[src/rtl/adder_pkg.sv]
// adder_pkg
// Shared definitions for the pipelined adder/subtractor and its users.
//   op_e                 : operation select encoding carried on the `op` port
//   ADDER_WIDTH_DEFAULT  : default operand/result width
package adder_pkg;

  typedef enum logic {
    OP_ADD = 1'b0,
    OP_SUB = 1'b1
  } op_e;

  localparam int ADDER_WIDTH_DEFAULT = 16;

endpackage

[src/rtl/carry_lookahead.sv]
// carry_lookahead
// Ripple-style carry network: resolves per-bit carry-in from generate and
// propagate vectors.
//   g   in  WIDTH  per-bit generate
//   p   in  WIDTH  per-bit propagate
//   cin in  1      carry into bit 0
//   c   out WIDTH  c[i] = carry into bit i
module carry_lookahead #(
  parameter int WIDTH = 16
) (
  input  logic [WIDTH-1:0] g,
  input  logic [WIDTH-1:0] p,
  input  logic             cin,
  output logic [WIDTH-1:0] c
);

  // The MSB generate/propagate only feed the carry out, which the caller
  // forms itself from c[WIDTH-1].
  logic unused_msb;
  assign unused_msb = &{1'b0, g[WIDTH-1], p[WIDTH-1]};

  always_comb begin
    c    = '0;
    c[0] = cin;
    for (int unsigned i = 1; i < WIDTH; i++) begin
      c[i] = g[i-1] | (p[i-1] & c[i-1]);
    end
  end

endmodule

[src/rtl/pipelined_adder.sv]
// pipelined_adder
// Two-stage WIDTH-bit adder/subtractor with valid/ready on both sides.
// Stage 1 registers generate/propagate/carry-in; stage 2 resolves carries
// and holds sum/cout/ovf until the consumer accepts.
//   clk, rst_n          clock, async active-low reset
//   in_valid/in_ready   operand handshake
//   a, b, cin, op       operands; op 0 = a+b+cin, 1 = a-b (cin ignored)
//   out_valid/out_ready result handshake
//   sum, cout, ovf      result, carry out (SUB: 1 = no borrow), signed overflow
module pipelined_adder
  import adder_pkg::*;
#(
  parameter int WIDTH = ADDER_WIDTH_DEFAULT
) (
  input  logic             clk,
  input  logic             rst_n,
  input  logic             in_valid,
  output logic             in_ready,
  input  logic [WIDTH-1:0] a,
  input  logic [WIDTH-1:0] b,
  input  logic             cin,
  input  logic             op,
  output logic             out_valid,
  input  logic             out_ready,
  output logic [WIDTH-1:0] sum,
  output logic             cout,
  output logic             ovf
);

  logic             v1;
  logic [WIDTH-1:0] g1;
  logic [WIDTH-1:0] p1;
  logic             c01;
  logic             v2;

  logic             ready2;
  logic             take_in;
  logic             advance;
  logic [WIDTH-1:0] bx;
  logic [WIDTH-1:0] c;
  logic [WIDTH-1:0] sum_n;
  logic             cout_n;
  logic             ovf_n;

  assign ready2   = !v2 || out_ready;
  assign in_ready = !v1 || ready2;
  assign take_in  = in_valid && in_ready;
  assign advance  = v1 && ready2;
  assign out_valid = v2;

  // Subtraction is a + ~b + 1: invert b here, force carry-in in stage 1.
  always_comb begin
    bx = b;
    if (op == OP_SUB) begin
      bx = ~b;
    end
  end

  always_ff @(posedge clk or negedge rst_n) begin
    if (!rst_n) begin
      v1  <= 1'b0;
      g1  <= '0;
      p1  <= '0;
      c01 <= 1'b0;
    end else begin
      if (take_in) begin
        v1  <= 1'b1;
        g1  <= a & bx;
        p1  <= a ^ bx;
        c01 <= (op == OP_SUB) ? 1'b1 : cin;
      end else if (advance) begin
        v1 <= 1'b0;
      end
    end
  end

  carry_lookahead #(
    .WIDTH(WIDTH)
  ) u_cla (
    .g  (g1),
    .p  (p1),
    .cin(c01),
    .c  (c)
  );

  always_comb begin
    cout_n = g1[WIDTH-1] | (p1[WIDTH-1] & c[WIDTH-1]);
    sum_n  = p1 ^ c;
    ovf_n  = c[WIDTH-1] ^ cout_n;
  end

  always_ff @(posedge clk or negedge rst_n) begin
    if (!rst_n) begin
      v2   <= 1'b0;
      sum  <= '0;
      cout <= 1'b0;
      ovf  <= 1'b0;
    end else begin
      if (advance) begin
        v2   <= 1'b1;
        sum  <= sum_n;
        cout <= cout_n;
        ovf  <= ovf_n;
      end else if (v2 && out_ready) begin
        v2 <= 1'b0;
      end
    end
  end

endmodule
[config.mk]
export PLATFORM = ihp-sg13g2
export DESIGN_NAME = pipelined_adder
export DESIGN_NICKNAME = d
export VERILOG_FILES = /design/src/rtl/adder_pkg.sv /design/src/rtl/carry_lookahead.sv /design/src/rtl/pipelined_adder.sv
export SDC_FILE = /design/constraint.sdc
export NUM_CORES = 1
export LEC_CHECK = 0
export BUFFER_PORTS_ARGS = -buffer_cell sg13g2_buf_1
export CAP_MARGIN = 30
export CORE_MARGIN = 22
export CORE_UTILIZATION = 50
export DETAILED_ROUTE_END_ITERATION = 10
export GPL_TIMING_DRIVEN = 0
export PLACE_DENSITY = 0.77
export SLEW_MARGIN = 10
export SYNTH_ARGS = -nofsm -noshare
export SYNTH_HDL_FRONTEND = slang
export SYNTH_SLANG_ARGS = --single-unit
[constraint.sdc]
create_clock -name clk -period 1.13 [get_ports clk]
set_input_delay 0.226 -clock clk [delete_from_list [all_inputs] [get_ports clk]]
set_output_delay 0.226 -clock clk [all_outputs]
set_load 0.05 [all_outputs]
Yosys cells after proc, flatten, opt, wreduce, memory -nomap -nowiden
Index checks and enable logic that the tools add are counted.
{"block": "totals", "input_bits": 38, "elab_cells": 60, "output_inout_bits": 20, "ff_bits": 53}
{"block": "classes", "bitwise": 37, "reduce_logical": 9, "muxes": 6}
{"op": "bitwise XOR 16 bit", "count": 2}
{"op": "AND 1 bit", "count": 16}
{"op": "AND 16 bit", "count": 1}
{"op": "two-way mux 16 bit", "count": 1}
{"op": "inverter 16 bit", "count": 1}
{"op": "OR 1 bit", "count": 16}
{"op": "two-way mux 1 bit", "count": 5}
{"op": "nonzero test 2 bit", "count": 2}
{"op": "logical AND 1 bit", "count": 3}
{"op": "zero test 1 bit", "count": 2}
{"op": "logical OR 1 bit", "count": 2}
{"op": "bitwise XOR 1 bit", "count": 1}

Depth between registers and ports, before layout
Gate-level depths: netlist of run 1.
{"block": "logic_depth", "word_depth": 33, "mapped_depth": 7, "depth_no_buf": 7}

Hierarchy
A second synthesis of run 1 with hierarchy kept.
{"block": "unflattened", "hier_cells": 239, "area_unflattened_um2": 5134.8}
{"mod": "pipelined_adder", "cells_each": 186, "n_inst": 1, "seq_area_each_um2": 2596.4, "area_each_um2": 4626.7}
{"mod": "carry_lookahead", "cells_each": 53, "n_inst": 1, "seq_area_each_um2": 0.0, "area_each_um2": 508.0}

Worst setup path after synthesis of run 1
OpenSTA, ideal clock, no wires.
{"block": "synth_path", "kind": "reg2reg", "from": "register v2, in the netlist out_valid", "to": "register g1[0]", "t_arrival_ps": 1377, "setup_slack_ps": -375, "stages_incl_launch_ff": 7, "setup_ps": 128, "required_ps": 1002, "synth_period_minus_slack_ps": 1505, "n_path_buf": 2, "cell_sequence": "dfrbpq_1 > nand3b_1 > nand2_1 > buf_1 > buf_1 > nand2_1 > o21ai_1"}
{"block": "synth_via", "elab_chain_len": 4}
{"item": "start, declared", "line": "pipelined_adder.sv:34", "text": "logic v2;"}
{"item": "start signal, assigned", "line": "pipelined_adder.sv:94", "text": "v2 <= 1'b0;"}
{"item": "start signal, assigned", "line": "pipelined_adder.sv:100", "text": "v2 <= 1'b1;"}
{"item": "start signal, assigned", "line": "pipelined_adder.sv:105", "text": "v2 <= 1'b0;"}
{"item": "zero test 1 bit", "line": "pipelined_adder.sv:45", "text": "assign ready2 = !v2 || out_ready;"}
{"item": "logical OR 1 bit", "line": "pipelined_adder.sv:45"}
{"item": "logical OR 1 bit", "line": "pipelined_adder.sv:46", "text": "assign in_ready = !v1 || ready2;"}
{"item": "net in_ready", "line": "pipelined_adder.sv:18", "text": "output logic in_ready,"}
{"item": "logical AND 1 bit", "line": "pipelined_adder.sv:47", "text": "assign take_in = in_valid && in_ready;"}
{"item": "end signal, assigned", "line": "pipelined_adder.sv:68", "text": "g1 <= a & bx;"}
{"item": "end, declared", "line": "pipelined_adder.sv:31", "text": "logic [WIDTH-1:0] g1;"}
The timed path passes the listed nets, and every way through them passes these cells.
A chain may end at the register's enable or synchronous reset.

Final worst setup path of run 1
{"block": "layout_path", "from": "register g1[1]", "to": "register ovf"}
{"block": "layout_via", "elab_chain_len": 30}
{"item": "OR 1 bit *", "line": "carry_lookahead.sv:26", "text": "c[i] = g[i-1] | (p[i-1] & c[i-1]);"}
{"item": "AND 1 bit *", "line": "carry_lookahead.sv:26"}
{"item": "OR 1 bit *", "line": "carry_lookahead.sv:26"}
{"item": "AND 1 bit *", "line": "carry_lookahead.sv:26"}
{"item": "OR 1 bit *", "line": "carry_lookahead.sv:26"}
{"item": "AND 1 bit *", "line": "carry_lookahead.sv:26"}
{"item": "OR 1 bit *", "line": "carry_lookahead.sv:26"}
{"item": "AND 1 bit *", "line": "carry_lookahead.sv:26"}
{"item": "[... 14 more ...]"}
{"item": "OR 1 bit *", "line": "carry_lookahead.sv:26"}
{"item": "AND 1 bit *", "line": "carry_lookahead.sv:26"}
{"item": "OR 1 bit *", "line": "carry_lookahead.sv:26"}
{"item": "AND 1 bit *", "line": "carry_lookahead.sv:26"}
{"item": "OR 1 bit *", "line": "carry_lookahead.sv:26"}
{"item": "AND 1 bit", "line": "pipelined_adder.sv:87", "text": "cout_n = g1[WIDTH-1] | (p1[WIDTH-1] & c[WIDTH-1]);"}
{"item": "OR 1 bit", "line": "pipelined_adder.sv:87"}
{"item": "bitwise XOR 1 bit *", "line": "pipelined_adder.sv:89", "text": "ovf_n = c[WIDTH-1] ^ cout_n;"}
{"item": "end signal, assigned", "line": "pipelined_adder.sv:103", "text": "ovf <= ovf_n;"}
{"item": "end, declared", "line": "pipelined_adder.sv:27", "text": "output logic ovf"}
Every way passes the cells marked *; elsewhere a longest branch is shown, timed or not.

==> results of run 1 <==
## cells by family (layout without fill, tap and decap cells)
| group | Yosys count | in the layout | share of synthesized area, % |
|---|---|---|---|
| muxes | 1 | 1 | 0.364 |
| and+or+nand+nor | 111 | 111 | 18.1 |
| buffers and inverters | 22 | 146 | 2.88 |
| AOI/OAI and AO/OA | 75 | 75 | 14.3 |
| xor gates and xnor gates | 42 | 42 | 12.2 |
| DFF | 53 | 53 | 52.1 |
## state kept, by name, indices dropped and copies added (netlist names)
signal     cells
cout           1
out_valid      1
g1            16
ovf            1
p1            16
c01            1
v1             1
sum           16
## metal layers
| layer | share of wire [%] | up-vias |
|---|---|---|
| Metal1 | - | 1298 |
| Metal2 | 53 | 1098 |
| Metal3 | 42 | 64 |
| Metal4 | 5.3 | 2 |
| Metal5 | 0.18 | - |
## power breakdown
group,internal [mW],total [mW],switching [mW]
logic,0.494,1.42,0.926
registers,3.07,3.25,0.179
clock network,0.341,0.746,0.405
## critical path, stage by stage, from the launching register on
cell	delay (ns)
dfrbpq_2	0.21
o21ai_1	0.10
a21o_1	0.17
a21oi_2	0.11
nand3_1	0.11
nand3_1	0.07
buf_4	0.10
buf_2	0.08
a21oi_2	0.05
or3_1	0.15
## timing repair
| item | in CTS | in global routing |
|---|---|---|
| pin swaps | 15 | 19 |
| endpoints found under the setup margin | 41 | 41 |
| resized for setup | 25 | 18 |
| setup buffers | 21 | 11 |
## stage by stage
| step | std cells | TNS (ns) |
|---|---|---|
| after floorplan | 304 | -2.56 |
| after global placement | 360 | -35.22 |
| after detailed placement | 381 | -12.17 |
| after CTS | 418 | -0.435 |
| after global routing | 428 | -1.91 |
| final | 428 | -1.05 |
## layout make-up
type	count	area share, %
Multi-Input combinational cell	229	37.0
Buffer	13	2.53
Timing Repair Buffer	108	14.3
Clock inverter	3	0.265
Clock buffer	13	2.59
Sequential cell	53	42.5
Inverter	9	0.794
## placed cells by master, fill, tap and decap left out, drive strengths merged
master / n
a21oi: 14
nor3: 5
nand2: 71
nor2: 7
dfrbpq: 53
nand2b: 5
or4: 2
o21ai: 53
and2: 3
nor2b: 1
and3: 3
or3: 2
a221oi: 1
a22oi: 1
xor2: 20
a21o: 6
xnor2: 22
nand3: 9
or2: 2
nand3b: 1
mux2: 1
buf: 134
inv: 12
## path summary, 6_finish.rpt
check / start / to / slack, ns / depth (start not counted)
min in group asynchronous: rst_n / g1[13] / 0.53 / 3
max reg2reg: g1[1] / ovf / -0.14 / 9
max: g1[1] / ovf / -0.14 / 9
max in group asynchronous: rst_n / sum[9] / 0.47 / 3
min: in_valid / v1 / 0.17 / 2
min reg2reg: sum[7] / sum[7] / 0.28 / 2
==> results.md, run 1 <==
- The count of synthesis-stage warnings from yosys is 1.
- The average wire per cell in the routed design is 24.6 µm.
- The endpoint required time on the critical path is 1.25 ns.
- The Metal2 usage is 18.8%.
- Once detail routing completed, the nets flagged for antenna violations numbered 0.
- The placeable core region is 9770 µm².
- The global-route congestion overflow total is 0.
- VDD sags by at most 7.20 mV.
- The cell chosen for the clock root is buf_4.
- The die height is 144 µm.
- For this design the top-level I/O count stands at 58.
- The detailed router put a total of 5570 µm of wire on Metal2.
- The slew at the pin with the worst max-slew slack is 0.253 ns.
- The leading area contributor after synthesis is dfrbpq_1.
- The final period demand of the worst path is 1.27 ns.
- The final route contains 2,462 vias.
- The area of all placed cells without fillers is 6170 µm².
- After clock tree synthesis, the clock-pin slew on the worst setup and hold paths is 0.05 ns.
- The total wire length is 10,500 µm.
- Setup violations remaining at the end of the flow were counted as 12.
- TritonCTS created 9 clock buffers.
- The top cell type by area accounts for 52.1% of the synthesized area.
- The first-pass iteration count of the detailed router is 4.
- The area of the multi-input gates is 2280 µm².
- The layout cell share with drive strength beyond 1 is 12.6%.
- After detailed routing, the Metal4 layer carries 558 µm of wire.
- The flow ran to the end, but the final reports show violations.
- The effective utilization at floorplan is 51.0%.
- When the netlist entered floorplanning its net count stood at 342.
- Counting instances in the post-synthesis netlist gives the leading cell types as nand2_1 (71), dfrbpq_1 (53), o21ai_1 (53).
- The pre-CTS setup slack is -0.377 ns.
- Derived from the worst setup path, the maximum achievable clock frequency is 790 MHz.
- Across the run, the number of max-cap violations was 0.
- The Metal3 layer usage reported by global route is 10.2%.
- Summed over all nets, the half-perimeter wirelength after detailed placement is 8060 µm.
- Dividing total power by cell area gives a power density of 878 nW/µm².
- The congestion estimate from routability-driven global placement came to 0.492.
- For this block, the initial DRC count from the detailed router was 137.
- Input and output buffers added on the ports amount to 56.
- The completed layout was analyzed and its total power is 5.42 mW.
- Synthesis inferred 53 register bits.
- No sink is reached through more buffers than the 2 on the longest clock path.
- The primary flip-flop cell chosen by synthesis mapping is dfrbpq_1.
- The total area of sequential cells is 2620 µm².
- The largest net degree at the start of global routing is 9.
- During tapcell insertion the tool placed 0 well taps.
- Buffers inserted to repair hold after CTS numbered 0.
- The count of inserted antenna diode cells is 0.
- The leakage power is 262 nW.
- The floorplan has 26 rows.
- The first global-routing pass estimated 15,600 µm of wire.
- The instance count of the mapped netlist is 304.
- The x dimension of the die is 144 µm.
- The filler cells instantiated in the layout total 496.
- Measured against its own limit, the worst slew margin works out to 89.9%.
- For the final database, setup skew stands at 0.00582 ns.
- The number of H-tree levels is 3.
- The largest fanout on the critical path is 4.
- The final worst slack is -0.136 ns.
- After detailed routing, the number of vias per cell comes to 5.75.
- In this run the cell area of the synthesized design comes to 4980 µm².
- The arrival time of data at the critical path endpoint is 1.39 ns.
- Summing the sequential cell areas from Yosys gives 52.1% of the chip area.
- The number of antenna violations at the first check in global routing is 0.
- The cell area after placement is 5610 µm².
- The kind of start point of the critical path is a register.
- The via count of the first global-routing pass is 2,410.
- For this run, global-route usage on Metal4 was measured as 0%.
- The type of the setup path with the least slack is register to register.
- The kind of path behind the tightest hold check is primary input to register.
- The number of max-slew violations in the final report is 0.
- For this run, design rule violations remaining after detail routing come to 0.
- Across all hold checks on the routed design, the worst slack comes to 0.166 ns.
- The source-to-sink clock delay at the later pin of the worst-skew pair is 0.23 ns.
- The hold violation count in the final report is 0.
- The mean area per synthesized cell is 16.4 µm².
- The number of max-fanout violations in the final report was 0.
- The final period utilization is 112%.
- After synthesis, the netlist uses 25 different library cells.
- The number of nets at the end of the flow is 461.
- Setup repair after global routing could not meet its margin everywhere.
- The checks that failed: setup timing.
- The clock tree from TritonCTS is done.
- The final core utilization is 63.2%.
- The area overhead of the layout relative to synthesis is 23.9%.
- In the post-synthesis netlist, the cell with the most instances is nand2_1.
- The type of destination of the critical path is a register.
- The clock sink count is 53.
- The layer flagged by global routing as most heavily used is Metal2.
- After synthesis, the cell types taking the most area are dfrbpq_1 (52%), nand2_1 (10%), o21ai_1 (9.7%).
- Across every metal layer, demand over resource in global routing totals 6.98%.
- The die covers 20,700 µm².
- The routed length on Metal3 is 4390 µm.
(Power assumes the default switching activity.)
==> run 2, diff against run 1 <==
CORE_MARGIN = default   (was 22)
==> run 2 against run 1 <==
  * Clock skew rose by 0.0019 ns
  * Global-route usage up 1.2 points
  * Cell count increased by 4.2%
  * Utilization grew 1.3 points
  * Die area is 12% lower
  * The flow still finishes with violations (setup timing)
  * Sequential share of layout area down 0.88 points
  * Non-clock buffer count up 18
  * Final area increased by 2.1%
  * Largest power group unchanged
  * Critical path depth is the same
  * Count of clock-buffer cells in the layout is the same
==> results.md, run 2 (synthesis results as in run 1) <==
- The run finished, with violations left.
- The final reports fail on setup timing.
- The switching power total is 1.55 mW (+2.7%).
- The first-pass iteration count of the detailed router is 4 (unchanged).
- The TritonCTS buffer count is 9 (unchanged).
- The endpoint required time on the critical path came to 1.24 ns (about the same).
- In this run the critical register-to-register path is captured at cout.
- The switching share of total power is 28.2% (+0.37 points).
- The final-layout setup total negative slack came to -1.30 ns (-0.244 ns).
- The remaining antenna violation count after routing is 0 (unchanged).
- The x dimension of the die is 135 µm (-6.3%).
- The cell-internal power came to 3.94 mW (+0.80%).
- The placeable core region came to 9770 µm² (unchanged).
- The count of inserted antenna diode cells is 0 (unchanged).
- The cell chosen for the clock root is buf_4.
- The final period demand of the worst path is 1.28 ns (+0.0144 ns).
- The number of H-tree levels is 3 (unchanged).
- The final core utilization came to 64.5% (+1.3 points).
- The largest net degree at the start of global routing was 9 (unchanged).
- The layout cell share with drive strength beyond 1 is 13.9% (+1.3 points).
- The critical path launch point is p1[3].
- The share of total power in combinational logic is 27.0% (+0.8 points).
- The count of buffers inserted at the top-level ports was 56 (unchanged).
- The number of max-slew violations in the final report came to 0 (unchanged).
- The pre-CTS setup slack is -0.351 ns (+0.0259 ns).
- The slew at the pin with the worst max-slew slack came to 0.243 ns (-0.0102 ns).
- The number of top-level pins is 58 (unchanged).
- The maximum frequency from static timing analysis was 781 MHz (-1.1%).
- The final weighted congestion in routability-driven placement is 0.499 (+1.5%).
- The worst hold margin came to 0.175 ns (+0.00943 ns).
- The largest registers in the layout are g1 x16, p1 x16, sum x16.
- The number of antenna violations at the first check in global routing is 0 (unchanged).
- The die height was 135 µm (-6.3%).
- The routed length on Metal4 is 406 µm (-27%).
- The register-to-register setup slack is -0.15 ns (about the same).
- In this run the most critical hold path is launched from a[3].
- The clock-pin transition on the worst setup and hold timing paths was 0.06 ns (about the same).
- The slowest library cell on the worst path is dfrbpq_2.
- The worst flop-to-flop path startpoint is p1[3].
- The power per cell area was 871 nW/µm² (-0.77%).
- The largest clock skew in the final design is 0.00769 ns (+0.00187 ns).
- The global-route wire length before repair is 16,600 µm (+6.1%).
- The final setup violation count is 13 (+1).
- The final standard cell count with taps included and fillers excluded is 446 (+4.2%).
- The clock sink count is 53 (unchanged).
- The kind of path behind the tightest hold check is primary input to register.
- The max-capacitance violation count was 0 (unchanged).
- The standard-cell row count is 26 (unchanged).
- The via count of the first global-routing pass is 2,607 (+8.2%).
- The routed length on Metal3 came to 4290 µm (-2.3%).
- The number of nets at the end of the flow is 479 (+3.9%).
- The initial DRC count came to 192 (+40%).
- The number of cells on the worst reg-to-reg path is 9 (unchanged).
- The setup path with the least slack is of type register to register.
- Setup repair after global routing could not meet its margin everywhere.
- The arrival time of data at the critical path endpoint came to 1.39 ns (about the same).
- The maximum vdd ir drop is 6.73 mV (-6.5%).
- The highest cell delay on the worst timing path is 0.20 ns (about the same).
- The detailed-placement wirelength estimate is 7500 µm (-6.9%).
- The effective utilization at floorplan came to 51.0% (unchanged).
- The leakage power is 251 nW (-3.9%).
- The cell that appears most often on the critical path is nand3_1.
- In the layout the commonest cells are buf_1 (118), nand2_1 (68), o21ai_1 (53).
- The source-to-sink clock delay at the later pin of the worst-skew pair is 0.23 ns (about the same).
- The area of all placed cells without fillers came to 6300 µm² (+2.1%).
- The die footprint is 18,200 µm² (-12%).
- The most common cell after layout, fill and taps aside is buf_1.
- The path with the worst hold slack has its endpoint at g1[3].
- The global-route congestion overflow total was 0 (unchanged).
- The fraction of power consumed by the clock network is 13.8% (about the same).
- The number of buffers inserted by hold repair at cts is 0 (unchanged).
- The final period utilization is 113% (+1.3 points).
- The critical path goes through o21ai_1, a21o_1, a21oi_2, nand3_1, nand3_1, buf_4, buf_1, nand3_1, a22oi_1.
- The average wire per cell in the routed design came to 23.5 µm (-4.5%).
- The cell area after placement came to 5610 µm² (unchanged).
- The clock tree from TritonCTS is done.
- The share of power burned in registers is 59.2% (-0.8 points).
- The tapcell count is 0 (unchanged).
- The worst relative slew slack was 90.3% (+0.41 points).
- The type of destination of the critical path is a register.
- The global-route usage over all layers is 8.14% (+1.2 points).
- The final total power is 5.49 mW (+1.3%).
- The remaining design rule violation count is 0 (unchanged).
- The total via count in the routed design came to 2,569 (+4.3%).
- The total wire length is 10,500 µm (-0.46%).
- The hold violation count in the final report came to 0 (unchanged).
- The worst hold path stage count is 3 (+1).
- The largest buffer count on any clock path is 2 (unchanged).
- The kind of start point of the critical path is a register.
- The final worst slack is -0.151 ns (-0.0144 ns).
- The post-placement cell count is 381 (unchanged).
- The number of max-fanout violations in the final report is 0 (unchanged).
- The wire length on Metal2 was 5790 µm (+4.0%).
- The largest fanout on the critical path is 5 (+1).
- The area overhead of the layout relative to synthesis is 26.5%.
- The mean number of vias per cell came to 5.76 (+0.13%).
==> run 2: cell types whose count changed in the layout (fill, tap and decap cells not counted), sizes merged <==
cell / delta
buf: +18
==> run 2: power by group through the flow <==
stage,clock network [mW],logic [mW],registers (mW)
global placement,0,1.22,3.27
global route,0.834,1.61,3.28
detailed placement,0,1.27,3.28
CTS,0.762,1.41,3.24
finish,0.759,1.48,3.25
floorplan,0,0.550,3.61
==> run 2: routing by layer <==
layer / part of all wire, % / global-route usage [%]
Metal2: 55 / 21.6
Metal3: 41 / 11.6
Metal4: 3.9 / 0.625
Metal5: 0 / 0
==> run 2: final cells by class <==
| type | count | area (µm²) |
|---|---|---|
| fill | 506 | 3460 |
| sequential | 53 | 2620 |
| multi-input combinational | 229 | 2300 |
| timing repair buffer | 126 | 996 |
| clock buffer | 13 | 160 |
| buffer | 13 | 156 |
| inverter | 9 | 49.0 |
| clock inverter | 3 | 16.3 |
==> run 2: worst max path at each step <==
stage | to | slack [ns] | cells past startpoint
2_1_floorplan | g1[0] | -0.08 | 5
3_3_place_gp | p1[3] | -0.58 | 1
3_5_place_dp | p1[4] | -0.35 | 6
4_1_cts | ovf | -0.06 | 8
5_1_grt | sum[13] | -0.24 | 9
6_report | cout | -0.15 | 9
==> run 2: repair_timing <==
item                                    CTS  global route
endpoints found under the setup margin   40            43
pin swaps                                18            28
setup buffers                            38            14
gates resized for setup                  27            19
==> run 2: critical path, delay by kind of cell (launching register included) <==
family | cells | cell delay [ns]
flops | 1 | 0.20
buf+inv | 2 | 0.18
simple gates | 3 | 0.32
compound gates | 4 | 0.46
==> run 3, diff against run 2 <==
PLACE_DENSITY = 0.78   (was 0.77)
==> run 3 against run 2 <==
  * The run still ends with setup timing unresolved
  * Cell count shrank 4.9%
  * Final area shrank 2.1%
  * Hold slack lost 0.0065 ns
  * Routed wire length shrank 3.9%
  * Combinational power shrank 4%
  * Largest power group unchanged
  * First-iteration DRC count shrank 29%
  * Power shrank 1.6%
  * Register-to-register slack gained 0.02 ns
  * Non-clock buffer count shrank 21
==> results.md, run 3 (synthesis results as in run 1) <==
- The flow ran to the end, but the final reports show violations.
- The final reports fail on setup timing.
- The largest clock skew in the final design came to 0.00624 ns (-0.00145 ns).
- The x dimension of the die came to 135 µm (unchanged).
- The remaining design rule violation count is 0 (unchanged).
- The worst flop-to-flop path startpoint is p1[6].
- The type of destination of the critical path is a register.
- The share of total power in combinational logic is 26.2% (-0.8 points).
- The number of max-slew violations in the final report was 0 (unchanged).
- The switching share of total power came to 27.8% (-0.41 points).
- The cell chosen for the clock root is buf_4.
- The global-route usage over all layers is 7.93% (-0.21 points).
- The initial DRC count is 136 (-29%).
- The mean number of vias per cell is 5.72 (-0.75%).
- The final-layout setup total negative slack is -0.619 ns (+0.680 ns).
- The maximum vdd ir drop is 8.61 mV (+28%).
- The first-pass iteration count of the detailed router came to 4 (unchanged).
- The arrival time of data at the critical path endpoint is 1.37 ns (-0.02 ns).
- The clock-pin transition on the worst setup and hold timing paths is 0.05 ns (about the same).
- The type of the setup path with the least slack is register to register.
- The final setup violation count was 10 (-3).
- The number of max-fanout violations in the final report is 0 (unchanged).
- The kind of start point of the critical path is a register.
- The TritonCTS buffer count was 9 (unchanged).
- The clock tree from TritonCTS is done.
- The Metal2 usage is 20.9% (-0.76 points).
- The global-route congestion overflow total is 0 (unchanged).
- Setup repair after global routing could not meet its margin everywhere.
- The end point of the worst hold path is v1.
- The via count of the first global-routing pass is 2,568 (-1.5%).
- The average wire per cell in the routed design is 23.8 µm (+1.1%).
- The maximum frequency from static timing analysis is 795 MHz (+1.9%).
- The clock sink count is 53 (unchanged).
- The layout cell share with drive strength beyond 1 was 13.4% (-0.46 points).
- In the layout the commonest cells are buf_1 (101), nand2_1 (66), o21ai_1 (53).
- The global-route wire length before repair is 16,000 µm (-3.2%).
- The most used routing layer is Metal2.
- The area growth from synthesis to layout is 23.8%.
- The switching power total is 1.50 mW (-3.0%).
- The count of buffers inserted at the top-level ports is 56 (unchanged).
- The Metal3 layer usage reported by global route is 11.8% (+0.20 points).
- Leaving out fill and tap cells, the most frequent cell in the layout is buf_1.
- The endpoint of the most critical register-to-register path is ovf.
- The largest buffer count on any clock path is 2 (unchanged).
- The total via count in the routed design is 2,424 (-5.6%).
- The endpoint required time on the critical path is 1.25 ns (about the same).
- The total wire length is 10,100 µm (-3.9%).
- The count of inserted antenna diode cells is 0 (unchanged).
- The cell-internal power came to 3.90 mW (-1.0%).
- The slew at the pin with the worst max-slew slack is 0.241 ns (-0.00212 ns).
- The share of power burned in registers is 60.2% (+1.0 points).
- The worst relative slew slack is 90.4% (about the same).
- The source-to-sink clock delay at the later pin of the worst-skew pair is 0.23 ns (about the same).
- The kind of path behind the tightest hold check is primary input to register.
- The placeable core region is 9770 µm² (unchanged).
- The standard-cell row count is 26 (unchanged).
- The critical path launch point is p1[6].
- The final worst slack is -0.127 ns (+0.0233 ns).
- The detailed-placement wirelength estimate is 7610 µm (+1.4%).
- The final weighted congestion in routability-driven placement was 0.501 (+0.22%).
- The largest fanout on the critical path was 5 (unchanged).
- The final period utilization is 111% (-2.1 points).
- The post-placement cell count is 381 (unchanged).
- The tapcell count is 0 (unchanged).
- The number of cells on the worst reg-to-reg path is 8 (-1).
- The number of top-level pins was 58 (unchanged).
- The die footprint was 18,200 µm² (unchanged).
- The power per cell area is 876 nW/µm² (+0.56%).
- The die height is 135 µm (unchanged).
- The largest registers in the layout are g1 x16, p1 x16, sum x16.
- The Metal4 layer usage reported by global route is 0.156% (-0.47 points).
- The remaining antenna violation count after routing was 0 (unchanged).
- The worst hold path stage count is 2 (-1).
- The register-to-register setup slack is -0.13 ns (+0.02 ns).
- The number of H-tree levels is 3 (unchanged).
- The number of fill cells in the layout is 506 (unchanged).
- The hold violation count in the final report is 0 (unchanged).
- The number of nets at the end of the flow is 458 (-4.4%).
- The effective utilization at floorplan is 51.0% (unchanged).
- The final period demand of the worst path is 1.26 ns (-0.0233 ns).
- The final standard cell count with taps included and fillers excluded is 424 (-4.9%).
- The number of antenna violations at the first check in global routing is 0 (unchanged).
- The leakage power was 260 nW (+3.2%).
- The startpoint identified for the worst hold timing path is in_valid.
- The largest net degree at the start of global routing is 9 (unchanged).
- The fraction of power consumed by the clock network came to 13.6% (-0.2 points).
- The max-capacitance violation count was 0 (unchanged).
-- run 3: cell types whose count changed in the layout (fill, tap and decap cells not counted), sizes merged --
cell,delta
buf,-22
-- run 3: routing by layer --
layer / up-vias / wire length [µm] / part of all wire, %
Metal1: 1287 / - / -
Metal2: 1066 / 5560 / 55
Metal3: 71 / 4160 / 41
Metal4: 0 / 361 / 3.6
Metal5: - / 0 / 0
-- run 3: worst max path at each step --
stage,to,cells past startpoint
3_5_place_dp,p1[6],6
3_3_place_gp,p1[5],1
4_1_cts,ovf,8
6_report,ovf,8
5_1_grt,ovf,8
2_1_floorplan,g1[0],5
-- run 3: worst max-delay path, stage by stage, from the launching register on --
cell	delay [ns]
dfrbpq_2	0.19
a21o_1	0.12
a21oi_2	0.07
o21ai_1	0.08
a221oi_1	0.21
nand3_1	0.14
buf_4	0.12
and3_1	0.08
or3_1	0.13
-- run 3: per-stage QoR --
step                      total power [mW]  instance area (µm²)  utilization (%)  setup WS, ns  hold slack (ns)
final                                 5.40                 6170             63.2        -0.127            0.169
after floorplan                       4.16                 5050                -       -0.0819            0.262
after global placement                4.48                 5450             55.9        -0.573            0.270
after detailed placement              4.55                 5610             57.4        -0.387            0.275
after global routing                  5.64                 6170             63.2        -0.188            0.146
after CTS                             5.36                 6030             61.7       -0.0603            0.159
-- run 3: power by group through the flow --
stage | Combinational [mW] | Clock [mW] | Sequential, mW
after detailed placement | 1.27 | 0 | 3.28
final | 1.42 | 0.734 | 3.25
after global placement | 1.21 | 0 | 3.27
after global routing | 1.54 | 0.813 | 3.29
after CTS | 1.36 | 0.746 | 3.25
after floorplan | 0.550 | 0 | 3.61
-- run 3: layout make-up --
| cell class | instances | area [µm²] | share of cell area, % |
|---|---|---|---|
| sequential | 53 | 2620 | 42.5 |
| clock inverter | 3 | 16.3 | 0.265 |
| clock buffer | 12 | 152 | 2.47 |
| multi-input combinational | 229 | 2300 | 37.2 |
| buffer | 13 | 165 | 2.68 |
| inverter | 9 | 49.0 | 0.794 |
| timing repair buffer | 105 | 867 | 14.1 |
-- run 3: repair_timing --
item	in CTS	in global routing
gates resized for setup	31	17
pin swaps	13	10
setup endpoints to repair	42	41
setup buffers	21	9
hold buffers	0	0
